<file path="config.mk">
export PLATFORM = asap7
export DESIGN_NAME = alu_op_sequencer
export DESIGN_NICKNAME = d
export VERILOG_FILES = /design/src/rtl/alu_op_sequencer.sv
export SDC_FILE = /design/constraint.sdc
export NUM_CORES = 1
export LEC_CHECK = 0
export BUFFER_PORTS_ARGS = -buffer_cell BUFx2_ASAP7_75t_R
export CAP_MARGIN = 20
export CORE_MARGIN = 1
export CORE_UTILIZATION = 48
export CORNER = BC
export DETAILED_ROUTE_END_ITERATION = 10
export MAX_ROUTING_LAYER = M5
export PLACE_DENSITY = 0.84
export SYNTH_ARGS = -nofsm -noshare
export SYNTH_HDL_FRONTEND = slang
export SYNTH_SLANG_ARGS = --single-unit
</file>
<file path="constraint.sdc">
# times in ps, capacitances in fF
create_clock -name Clock -period 190 [get_ports Clock]
set_input_delay 38 -clock Clock [delete_from_list [all_inputs] [get_ports Clock]]
set_output_delay 38 -clock Clock [all_outputs]
set_load 1 [all_outputs]
</file>
<file path="src/rtl/alu_op_sequencer.sv">
// Command sequencer for alu_regfile: issues one instruction at a time, captures the
// ALU result, writes it back, and returns it through a valid/ready result port.
module alu_op_sequencer #(
    parameter int ADDR_W = 3,
    parameter int DATA_W = 8,
    parameter int OUT_W  = 9,
    parameter int OP_W   = 3
) (
    input  logic              Clock,
    input  logic              Reset_n,
    input  logic              In_valid,
    output logic              In_ready,
    input  logic              In_kind,
    input  logic [OP_W-1:0]   In_opcode,
    input  logic              In_use_flag,
    input  logic              In_cin,
    input  logic [ADDR_W-1:0] In_rs1,
    input  logic [ADDR_W-1:0] In_rs2,
    input  logic [ADDR_W-1:0] In_rd,
    input  logic              In_wb,
    input  logic [DATA_W-1:0] In_imm,
    output logic [ADDR_W-1:0] Read_Addr_1,
    output logic [ADDR_W-1:0] Read_Addr_2,
    output logic [ADDR_W-1:0] Write_Addr,
    output logic              Write_enable,
    output logic [DATA_W-1:0] Write_data,
    output logic              Carry_In,
    output logic [OP_W-1:0]   Opcode,
    input  logic [OUT_W-1:0]  ALU_Out,
    output logic              Res_valid,
    input  logic              Res_ready,
    output logic [OUT_W-1:0]  Res_data,
    output logic              Carry_flag
);

    localparam logic [2:0] S_IDLE  = 3'd0;
    localparam logic [2:0] S_ISSUE = 3'd1;
    localparam logic [2:0] S_EXEC  = 3'd2;
    localparam logic [2:0] S_WB    = 3'd3;
    localparam logic [2:0] S_RESP  = 3'd4;

    logic [2:0]       state;
    logic             wb_pending;
    logic [OUT_W-1:0] result;

    assign In_ready  = (state == S_IDLE);
    assign Res_valid = (state == S_RESP);
    assign Res_data  = result;

    // NOTE: Write_enable is a flop cleared by the async reset, so a reset during WB
    // removes the write strobe at once instead of waiting for the next clock edge.
    always_ff @(posedge Clock or negedge Reset_n) begin
        if (!Reset_n) begin
            state        <= S_IDLE;
            wb_pending   <= 1'b0;
            result       <= '0;
            Read_Addr_1  <= '0;
            Read_Addr_2  <= '0;
            Write_Addr   <= '0;
            Write_enable <= 1'b0;
            Write_data   <= '0;
            Carry_In     <= 1'b0;
            Opcode       <= '0;
            Carry_flag   <= 1'b0;
        end else begin
            case (state)
                S_IDLE: begin
                    if (In_valid) begin
                        Write_Addr <= In_rd;
                        wb_pending <= In_wb;
                        if (In_kind) begin
                            // Load-immediate skips the ALU entirely and writes unconditionally.
                            result       <= {{(OUT_W-DATA_W){1'b0}}, In_imm};
                            Write_data   <= In_imm;
                            Write_enable <= 1'b1;
                            state        <= S_WB;
                        end else begin
                            Read_Addr_1 <= In_rs1;
                            Read_Addr_2 <= In_rs2;
                            Opcode      <= In_opcode;
                            Carry_In    <= In_use_flag ? Carry_flag : In_cin;
                            state       <= S_ISSUE;
                        end
                    end
                end
                S_ISSUE: begin
                    state <= S_EXEC;
                end
                S_EXEC: begin
                    // Capture happens before the write-back edge, so rd == rs1/rs2 reads the old value.
                    result       <= ALU_Out;
                    Write_data   <= ALU_Out[DATA_W-1:0];
                    Carry_flag   <= ALU_Out[DATA_W];
                    Write_enable <= wb_pending;
                    state        <= S_WB;
                end
                S_WB: begin
                    Write_enable <= 1'b0;
                    state        <= S_RESP;
                end
                S_RESP: begin
                    if (Res_ready) begin
                        state <= S_IDLE;
                    end
                end
                default: begin
                    Write_enable <= 1'b0;
                    state        <= S_IDLE;
                end
            endcase
        end
    end

endmodule

</file>
=== Yosys cells after proc, flatten, opt, wreduce, memory -nomap -nowiden ===
Index checks and enable logic that the tools add are counted.

* Register bits: 36
* Input bits: 37
* Output and inout port bits: 34

* Equal/unequal tests: 7
* Multiplexer cells: 14
* Bitwise gates (word level): 2
* Reductions and logical operators: 8

{| class="wikitable"
|+ Operator list
! operator !! count
|-
| $mux 9 || 2
|-
| $pmux 9 s2 || 1
|-
| $mux 8 || 2
|-
| $pmux 8 s2 || 1
|-
| $pmux 3 s5 || 1
|-
| $reduce_and 3->1 || 3
|-
| $eq 3x2->1 const B || 2
|-
| $mux 3 || 2
|-
| $ne 2x1->1 const B || 2
|-
| $reduce_and 2->1 || 2
|-
| $eq 3x1->1 const B || 1
|-
| $eq 3x3->1 const B || 1
|-
| $logic_not 3->1 || 1
|-
| $mux 1 || 3
|-
| $pmux 1 s3 || 1
|-
| $mux 2 || 1
|-
| $ne 2x2->1 const B || 1
|-
| $not 1->1 || 2
|-
| $reduce_bool 2->1 || 1
|-
| $reduce_or 2->1 || 1
|}

=== Longest topological paths before layout ===
Gate-level depths: netlist of run 1.

* Depth after elaboration: 4
* Depth in mapped cells: 6
* Gate-level depth less buffers: 4

=== Least setup slack after synthesis of run 1 ===
Ideal clock, no wire load.

* Kind: register to register
* Start point: register state[0]
* End point: register Carry_In
* Library setup time: 14.6 ps
* Arrival: 147.5 ps
* Required time: 175.4 ps
* Slack: 27.8 ps
* Stages on the path, launching flop included: 6
* Clock period less this slack: 162.2 ps
* Path through: DFFASRHQNx1 > AND4x1 > BUFx6f > AND2x4 > BUFx3 > OA21x2

* Cells in the longest elaborated chain, start to end: 2

{| class="wikitable"
|+ RTL lines
! element !! line !! source
|-
| start: declaration || 42 || <nowiki>logic [2:0] state;</nowiki>
|-
| start signal: assignment || 54 || <nowiki>state <= S_IDLE;</nowiki>
|-
| start signal: assignment || 76 || <nowiki>state <= S_WB;</nowiki>
|-
| start signal: assignment || 82 || <nowiki>state <= S_ISSUE;</nowiki>
|-
| $logic_not 3->1 || 66 || <nowiki>case (state)</nowiki>
|-
| $reduce_and 3->1 (no source line) || n/a ||
|-
| end signal: assignment || 81 || <nowiki>Carry_In <= In_use_flag ? Carry_flag : In_cin;</nowiki>
|-
| end: declaration || 27 || <nowiki>output logic Carry_In,</nowiki>
|}

Every way passes these cells.
A chain may end at the register's enable or synchronous reset.

=== Worst setup path in the final report of run 1 ===
* Start point: register state[0]
* End point: output Res_valid

* Cells in the longest elaborated chain, start to end: 1

{| class="wikitable"
|+ RTL lines
! element !! line !! source
|-
| $eq 3x3->1 || 47 || <nowiki>assign Res_valid = (state == S_RESP);</nowiki>
|-
| end: declaration || 30 || <nowiki>output logic Res_valid,</nowiki>
|}

Every way passes these cells.

==> results.py, run 1 <==
metrics = {
    "pwr": {
        "power_density_nw_per_um2": 43400,
        "internal_power_uw": 788,
        "seq_power_share_pct": 36.2,
        "total_power_mw": 1.22,
        "combPwrFrac_pct": 54.5,
        "p_leak_nw": 12.5,
        "power_frac_clock_pct": 9.3,
        "p_switching_uw": 429,
        "p_sw_share_pct": 35.3,
        "ir_drop_mv": 11.5,
    },
    "logic_synthesis": {
        "ys_ff_latch": 28,
        "synthFlopType": "DFFASRHQNx1",
        "syn_area_um2": 20.5,
        "yosysTopAreaCell": "DFFASRHQNx1",
        "yosysSeqAreaShare_pct": 51.8,
        "synth_area_leaders": "DFFASRHQNx1, AO21x1, NOR2x1",
        "yosysWarnings": 1,
        "yosysTopAreaCellShare_pct": 51.8,
        "ys_types": 18,
        "postSynth.asyncResetShare_pct": 100,
        "syn_inst": 149,
        "syn_avg_cell_area_um2": 0.137,
    },
    "routing": {
        "drt_iter0_drc": 22,
        "wl_per_cell_um": 1.46,
        "via_per_inst": 5.58,
        "postRouteAntennaNets": 0,
        "first_pass_iters": 4,
        "route.detailed.drc": 0,
        "vias": 1618,
        "drt-total-wl_um": 422,
    },
    "sta": {
        "min_period_ps": 186,
        "worst_pin_slew_ps": 89.8,
        "fin_tns_setup_ps": 0,
        "hold_viol": 0,
        "fmax_ghz": 5.38,
        "skew_ps": 3.36,
        "setup_viol": 0,
        "whs_ps": 7.03,
        "report.final.slew_viol_count": 0,
        "finalWorstSetupSlack_ps": 4.19,
        "finalCritPeriodShare_pct": 97.8,
        "relSlewSlack_pct": 71.9,
    },
    "clocking": {
        "root_buffer": "BUFx2",
        "htree_levels": 1,
        "clock_latency_ps": 38,
        "clkSlewWorstSetupHoldPaths_ps": 35,
        "cts_tree": "built",
        "hold_buffers": 0,
        "clock_path_buffers": 2,
        "cts_sinks": 28,
        "cts_inserted_buffers": 3,
    },
    "floorplanning": {
        "die_width_um": 8.53,
        "die_area_um2": 72.8,
        "start_util_pct": 50.9,
        "core-area_um2": 40.2,
        "die_y_um": 8.53,
        "io_pins": 71,
        "std_cell_rows": 23,
    },
    "grt": {
        "grt_pass1_vias": 1606,
        "use_m2_pct": 13.5,
        "grt_max_degree": 29,
        "overflow": 0,
        "m4_usage_pct": 2.72,
        "grt_first_pass_wirelength_um": 658,
        "use_m3_pct": 14.5,
        "grt_use_total_pct": 9.58,
        "grt-busiest-layer": "M3",
    },
    "final_layout": {
        "final_core_util_pct": 69.7,
        "layout-drive-gt1-share_pct": 41.8,
        "nets": 282,
        "antenna_cells": 0,
        "area_growth_syn_to_layout_pct": 37.0,
    },
    "setup_path": {
        "worstSetupPathType": "flop to output port",
        "critical_path_required_ps": 152,
        "critPathLaunch": "state[0]",
        "critPathLaunchType": "flop",
        "reg2reg_from": "state[0]",
        "critical_path.max_fanout": 7,
        "setup.worst_path.end_class": "output port",
        "worst_ep_arrival_time_ps": 148,
        "r2r_setup_slack_ps": 24,
        "r2r_end": "Write_data[3]",
        "r2r_cells": 5,
    },
    "worst_hold_path": {
        "hold_class": "input pin to asynchronous set/reset pin",
    },
    "placement": {
        "place_hpwl_um": 343,
        "place_congestion": 0.574,
        "port_buffers": 70,
        "dp_worst_setup_slack_ps": 29.7,
    },
    "job": {
        "cap_viol_max_count": 0,
    },
    "status": {
        "status": "completed",
    },
}
metrics by stage:
step                      cells  cell area (um2)
after global placement      282             27.2
after floorplan             176             21.7
after detailed placement    282             27.2
after CTS                   288             27.9
after global routing        290             28.1
final                       290             28.1
timing repair:
| item | in CTS | in global routing |
|---|---|---|
| pin swaps | 1 | 0 |
| gates resized for setup | 2 | 1 |
| endpoints found under the setup margin | 2 | 2 |
| setup buffers | 2 | 2 |
| gates cloned | 0 | 0 |
layout by cell type (no fill, tap or decap), drive strengths merged:
cell	synthesis	final
AND2	3	3
AND3	11	11
AND4	2	2
AO21	27	27
AO32	8	8
BUF	16	84
DFFASRHQN	28	28
INV	29	29
NAND2	3	3
NOR2	15	15
OA21	5	5
OAI21	1	1
TIEHI	1	28
metal layers:
layer,up-vias,routed length [um],part of all wire (%)
M1,634,-,-
M6,0,0,0
M3,130,193,46
M2,802,125,30
M7,-,0,0
M4,52,52,12
M5,0,50,12
synthesized netlist by cell type (all sizes together) (2+ instances only):
cell type / instances
AND4: 2
NOR2: 15
OA21: 5
AND3: 11
AND2: 3
INV: 29
DFFASRHQN: 28
AO32: 8
NAND2: 3
AO21: 27
BUF: 16
worst max path at each step:
stage                endpoint  slack [ps]  cells after the start
global placement    Res_valid          31                      4
global route        Res_valid          -1                      4
detailed placement  Res_valid          30                      4
finish              Res_valid           4                      4
CTS                 Res_valid         0.1                      4
floorplan            Carry_In          28                      5
power groups by stage:
stage / clock network (mW) / logic [mW] / registers, mW
floorplan: 0 / 0.454 / 0.449
global placement: 0 / 0.615 / 0.457
detailed placement: 0 / 0.622 / 0.460
CTS: 0.113 / 0.655 / 0.442
global route: 0.118 / 0.698 / 0.446
finish: 0.113 / 0.664 / 0.441
critical path, stage by stage (launching register included):
cell and delay (ps):
DFFASRHQNx1 54, BUFx6f 20, NAND2x2 9, NOR2x1 10, BUFx3 15
logic make-up after synthesis:
| family | after synthesis | synth area share [%] |
|---|---|---|
| other | 1 | 0.214 |
| AND/OR/NAND/NOR | 34 | 14.9 |
| buffers and inverters | 45 | 13.2 |
| flip-flops | 28 | 51.8 |
| AO/OA/AOI/OAI | 41 | 19.8 |
layout make-up:
type	instances	area, um2
well taps	46	1.34
flip-flops and latches	28	10.6
fillers	241	12.2
tie cells	28	1.22
multi-input cells	75	7.17
clock buffers	4	0.394
inverters	29	1.27
repair buffers	80	6.05
state kept, by name, indices dropped and copies added, names as in the netlist:
| name | cells |
|---|---|
| Read_Addr_2 | 3 |
| Res_data | 2 |
| Carry_In | 1 |
| wb_pending | 1 |
| Write_data | 7 |
| state | 3 |
| Write_enable | 1 |
| Read_Addr_1 | 3 |
| Write_Addr | 3 |
| Opcode | 3 |
| Carry_flag | 1 |
No activity file was read; power rests on OpenSTA's default activity.
==> run 2, diff against run 1 <==
Settings changed: REMOVE_ABC_BUFFERS set to 1.
==> results.py, run 2 (same netlist as run 1, synthesis figures left out) <==
metrics = {
    "floorplanning": {
        "start_util_pct": 50.9,
        "io_pins": 71,
        "die_y_um": 8.53,
        "core-area_um2": 40.2,
        "die_width_um": 8.53,
        "std_cell_rows": 23,
        "die_area_um2": 72.8,
    },
    "clocking": {
        "hold_buffers": 0,
        "cts_inserted_buffers": 3,
        "clkSlewWorstSetupHoldPaths_ps": 34,
        "clock_path_buffers": 2,
        "htree_levels": 1,
        "cts_tree": "built",
        "cts_sinks": 28,
        "root_buffer": "BUFx2",
        "clock_latency_ps": 38,
    },
    "final_layout": {
        "fill_cells": 216,
        "multi_input_area_um2": 7.17,
        "largest_register": "Write_data",
        "antenna_cells": 0,
        "regArea_um2": 10.6,
        "layout-drive-gt1-share_pct": 41.6,
        "area_growth_syn_to_layout_pct": 36.8,
        "nets": 281,
        "stdcell_count": 289,
        "design_area_um2": 28.0,
        "layout_commonest_cell": "BUFx2",
        "final_core_util_pct": 69.6,
        "layout_common_cells": "BUFx2, INVx1, DFFASRHQNx1, TIEHIx1, AO21x1",
        "largest_reg_flops": 7,
    },
    "routing": {
        "first_pass_iters": 2,
        "via_per_inst": 5.53,
        "drt-total-wl_um": 429,
        "wl_m4_um": 59,
        "drt_iter0_drc": 48,
        "postRouteAntennaNets": 0,
        "m3RoutedLength_um": 180,
        "wl_m2_um": 159,
        "vias": 1597,
        "wl_per_cell_um": 1.48,
        "route.detailed.drc": 0,
    },
    "sta": {
        "finalCritPeriodShare_pct": 95.7,
        "setup_viol": 0,
        "min_period_ps": 182,
        "skew_ps": 2.91,
        "hold_viol": 0,
        "fmax_ghz": 5.50,
        "whs_ps": 8.58,
        "report.final.slew_viol_count": 0,
        "worst_pin_slew_ps": 92.8,
        "rsz0062_at_grt": "no",
        "fin_tns_setup_ps": 0,
        "relSlewSlack_pct": 71.0,
    },
    "pwr": {
        "power_density_nw_per_um2": 43300,
        "ir_drop_mv": 14.1,
        "p_leak_nw": 12.4,
    },
    "placement": {
        "place_congestion": 0.555,
        "place_hpwl_um": 332,
        "port_buffers": 70,
        "dp_cells": 281,
        "postPlaceCellArea_um2": 27.1,
    },
    "setup_path": {
        "setup.worst_path.end_class": "output port",
        "critPathLaunchType": "flop",
        "critical_path_required_ps": 152,
        "critical_path.max_fanout": 8,
        "worstSetupPathType": "flop to output port",
        "worst_ep_arrival_time_ps": 144,
    },
    "worst_hold_path": {
        "hold_class": "input pin to flop",
    },
    "grt": {
        "grt_use_total_pct": 9.89,
        "grt_max_degree": 29,
        "overflow": 0,
        "grt_first_pass_wirelength_um": 690,
        "grt_pass1_vias": 1555,
    },
    "status": {
        "status": "completed",
    },
    "job": {
        "cap_viol_max_count": 0,
    },
}
==> run 2: cell count changes in the layout (fill, tap and decap cells not counted), sizes merged <==
cell | previous run | this run
BUF | 84 | 83
==> run 2: worst paths after layout <==
check	startpoint	to	slack, ps	cells after the start
worst min-delay path	In_rd[0]	Write_Addr[0]	9	2
worst min register to register	Res_data[8]	Res_data[8]	49	2
worst max-delay path	state[0]	Res_valid	8	4
min in group asynchronous	Reset_n	Opcode[0]	9	1
max in group asynchronous	Reset_n	Res_data[7]	159	1
worst max register to register	state[1]	Write_data[2]	29	5
==> run 2: metrics by stage <==
stage	setup slack, ps	total power [mW]
floorplan	2.60	0.843
global placement	39.0	1.07
detailed placement	37.4	1.08
CTS	2.00	1.20
global route	2.98	1.26
finish	8.22	1.21
==> run 2: cell type report <==
cell class,count,area share [%]
sequential,28,37.9
multi-input combinational,75,25.6
clock buffer,4,1.40
inverter,29,4.53
tie,28,4.37
tap,46,4.79
timing repair buffer,79,21.4
==> run 2: worst max-delay path, stage by stage (launching register included) <==
cell         delay [ps]
DFFASRHQNx1          50
BUFx6f               19
NAND2x2              11
NOR2x1                9
BUFx2                16
==> run 2: power by group <==
part	switching, mW	internal (mW)
Sequential	0.0606	0.377
Combinational	0.301	0.364
Clock	0.0663	0.0456
==> run 2: layer usage <==
metal / up-vias / share of wire (%) / global-route usage (%)
M2: 813 / 37 / 17.0
M5: 0 / 7.0 / 3.53
M7: - / 0 / -
M6: 0 / 0 / -
M3: 125 / 42 / 13.5
M1: 632 / - / -
M4: 27 / 14 / 3.61
==> run 2: timing repair <==
item | CTS | global route
gates resized for setup | 2 | 2
hold endpoints to repair | 0 | 0
setup endpoints to repair | 2 | 1
setup buffers | 2 | 2
==> run 3, diff against run 2 <==
Clock period 190 ps to 185 ps, I/O delays scaled along.
==> results.py, run 3 (same netlist as run 1, synthesis figures left out) <==
metrics = {
    "status": {
        "status": "completed",
    },
    "placement": {
        "postPlaceCellArea_um2": 27.1,
        "port_buffers": 70,
        "place_hpwl_um": 333,
        "dp_cells": 281,
        "place_congestion": 0.573,
    },
    "pwr": {
        "total_power_mw": 1.24,
        "ir_drop_mv": 12.9,
        "power_density_nw_per_um2": 44300,
        "p_leak_nw": 12.5,
    },
    "floorplanning": {
        "die_area_um2": 72.8,
        "io_pins": 71,
        "start_util_pct": 50.9,
        "core-area_um2": 40.2,
        "die_width_um": 8.53,
        "std_cell_rows": 23,
        "die_y_um": 8.53,
    },
    "final_layout": {
        "design_area_um2": 28.1,
        "stdcell_count": 290,
        "layout_common_cells": "BUFx2, INVx1, DFFASRHQNx1, TIEHIx1, AO21x1",
        "nets": 282,
        "largest_reg_flops": 7,
        "area_growth_syn_to_layout_pct": 37.0,
        "layout_commonest_cell": "BUFx2",
        "antenna_cells": 0,
        "largest_register": "Write_data",
        "layout-drive-gt1-share_pct": 41.8,
        "fill_cells": 225,
    },
    "sta": {
        "finalCritPeriodShare_pct": 97.3,
        "report.final.slew_viol_count": 0,
        "hold_viol": 0,
        "min_period_ps": 180,
        "skew_ps": 3.64,
        "setup_viol": 0,
        "relSlewSlack_pct": 72.0,
        "fmax_ghz": 5.56,
        "worst_pin_slew_ps": 89.6,
    },
    "clocking": {
        "cts_sinks": 28,
        "clkSlewWorstSetupHoldPaths_ps": 34,
        "cts_inserted_buffers": 3,
        "htree_levels": 1,
        "cts_tree": "built",
        "root_buffer": "BUFx2",
        "clock_latency_ps": 38,
        "clock_path_buffers": 2,
        "hold_buffers": 0,
    },
    "routing": {
        "drt-total-wl_um": 429,
        "postRouteAntennaNets": 0,
        "first_pass_iters": 2,
        "vias": 1661,
        "drt_iter0_drc": 20,
        "wl_per_cell_um": 1.48,
        "via_per_inst": 5.73,
        "route.detailed.drc": 0,
    },
    "setup_path": {
        "critical_path.max_fanout": 4,
        "setup.worst_path.end_class": "output port",
        "critical_path_required_ps": 148,
        "critPathLaunchType": "flop",
        "timing.critical_path.to": "Res_valid",
        "r2r_cells": 6,
        "worstSetupPathType": "flop to output port",
        "r2r_end": "Write_data[0]",
        "critPathLaunch": "state[0]",
        "reg2reg_from": "state[1]",
        "r2r_setup_slack_ps": 9,
        "worst_ep_arrival_time_ps": 143,
    },
    "grt": {
        "grt_pass1_vias": 1573,
        "overflow": 0,
        "grt_first_pass_wirelength_um": 683,
        "grt_max_degree": 29,
        "grt_use_total_pct": 9.90,
    },
    "job": {
        "cap_viol_max_count": 0,
    },
    "worst_hold_path": {
        "hold_class": "input pin to asynchronous set/reset pin",
    },
}
run 3: how the worst min path moves through the flow:
stage / start / to / depth (start not counted)
floorplan: Reset_n / Carry_In / 0
global placement: Res_data[8] / Res_data[8] / 2
detailed placement: Res_data[8] / Res_data[8] / 2
CTS: In_rd[2] / Write_Addr[2] / 2
global route: In_wb / wb_pending / 2
finish: Reset_n / Carry_In / 1
run 3: layout make-up:
class                      instances  area (um2)  area share (%)
sequential                        28        10.6            37.8
multi-input combinational         75        7.17            25.6
timing repair buffer              80        6.15            21.9
tap                               46        1.34            4.78
inverter                          29        1.27            4.52
tie                               28        1.22            4.36
clock buffer                       3       0.219           0.779
clock inverter                     1      0.0729           0.260
run 3: per-layer routing:
| metal | wire [um] | vias to the layer above | global-route usage [%] | part of all wire, % |
|---|---|---|---|---|
| M3 | 187 | 128 | 14.9 | 44 |
| M4 | 62 | 27 | 3.43 | 14 |
| M1 | - | 634 | - | - |
| M7 | 0 | - | - | 0 |
| M5 | 27 | 0 | 2.98 | 6.3 |
| M2 | 152 | 872 | 16.1 | 35 |
| M6 | 0 | 0 | - | 0 |
run 3: worst max-delay path, cell delays in order (launching register included):
cell,delay (ps)
DFFASRHQNx1,51
BUFx6f,18
NAND2x2,10
NOR2x1,9
BUFx2,16
run 3: through the flow:
step                setup TNS (ps)  setup slack (ps)  utilization (%)  hold slack (ps)
floorplan                    -23.0             -2.40                -             20.1
finish                           0              5.08             69.7             6.91
CTS                              0             0.890             69.2             7.33
detailed placement               0              34.4             67.4             48.7
global placement                 0              38.2             67.4             47.8
global route              -0.00665          -0.00665             69.7             6.31
run 3: what timing repair did:
| item | CTS | global route |
|---|---|---|
| endpoints found under the hold margin | 0 | 0 |
| resized for setup | 3 | 3 |
| setup endpoints to repair | 2 | 2 |
| setup buffers | 4 | 1 |
run 3: power by group:
group          total (mW)  leakage (nW)  switching (mW)  internal, mW
clock              0.0939         0.179          0.0682        0.0257
combinational       0.698          9.06           0.314         0.384
sequential          0.450          3.22          0.0621         0.388
total                1.24          12.5           0.445         0.797
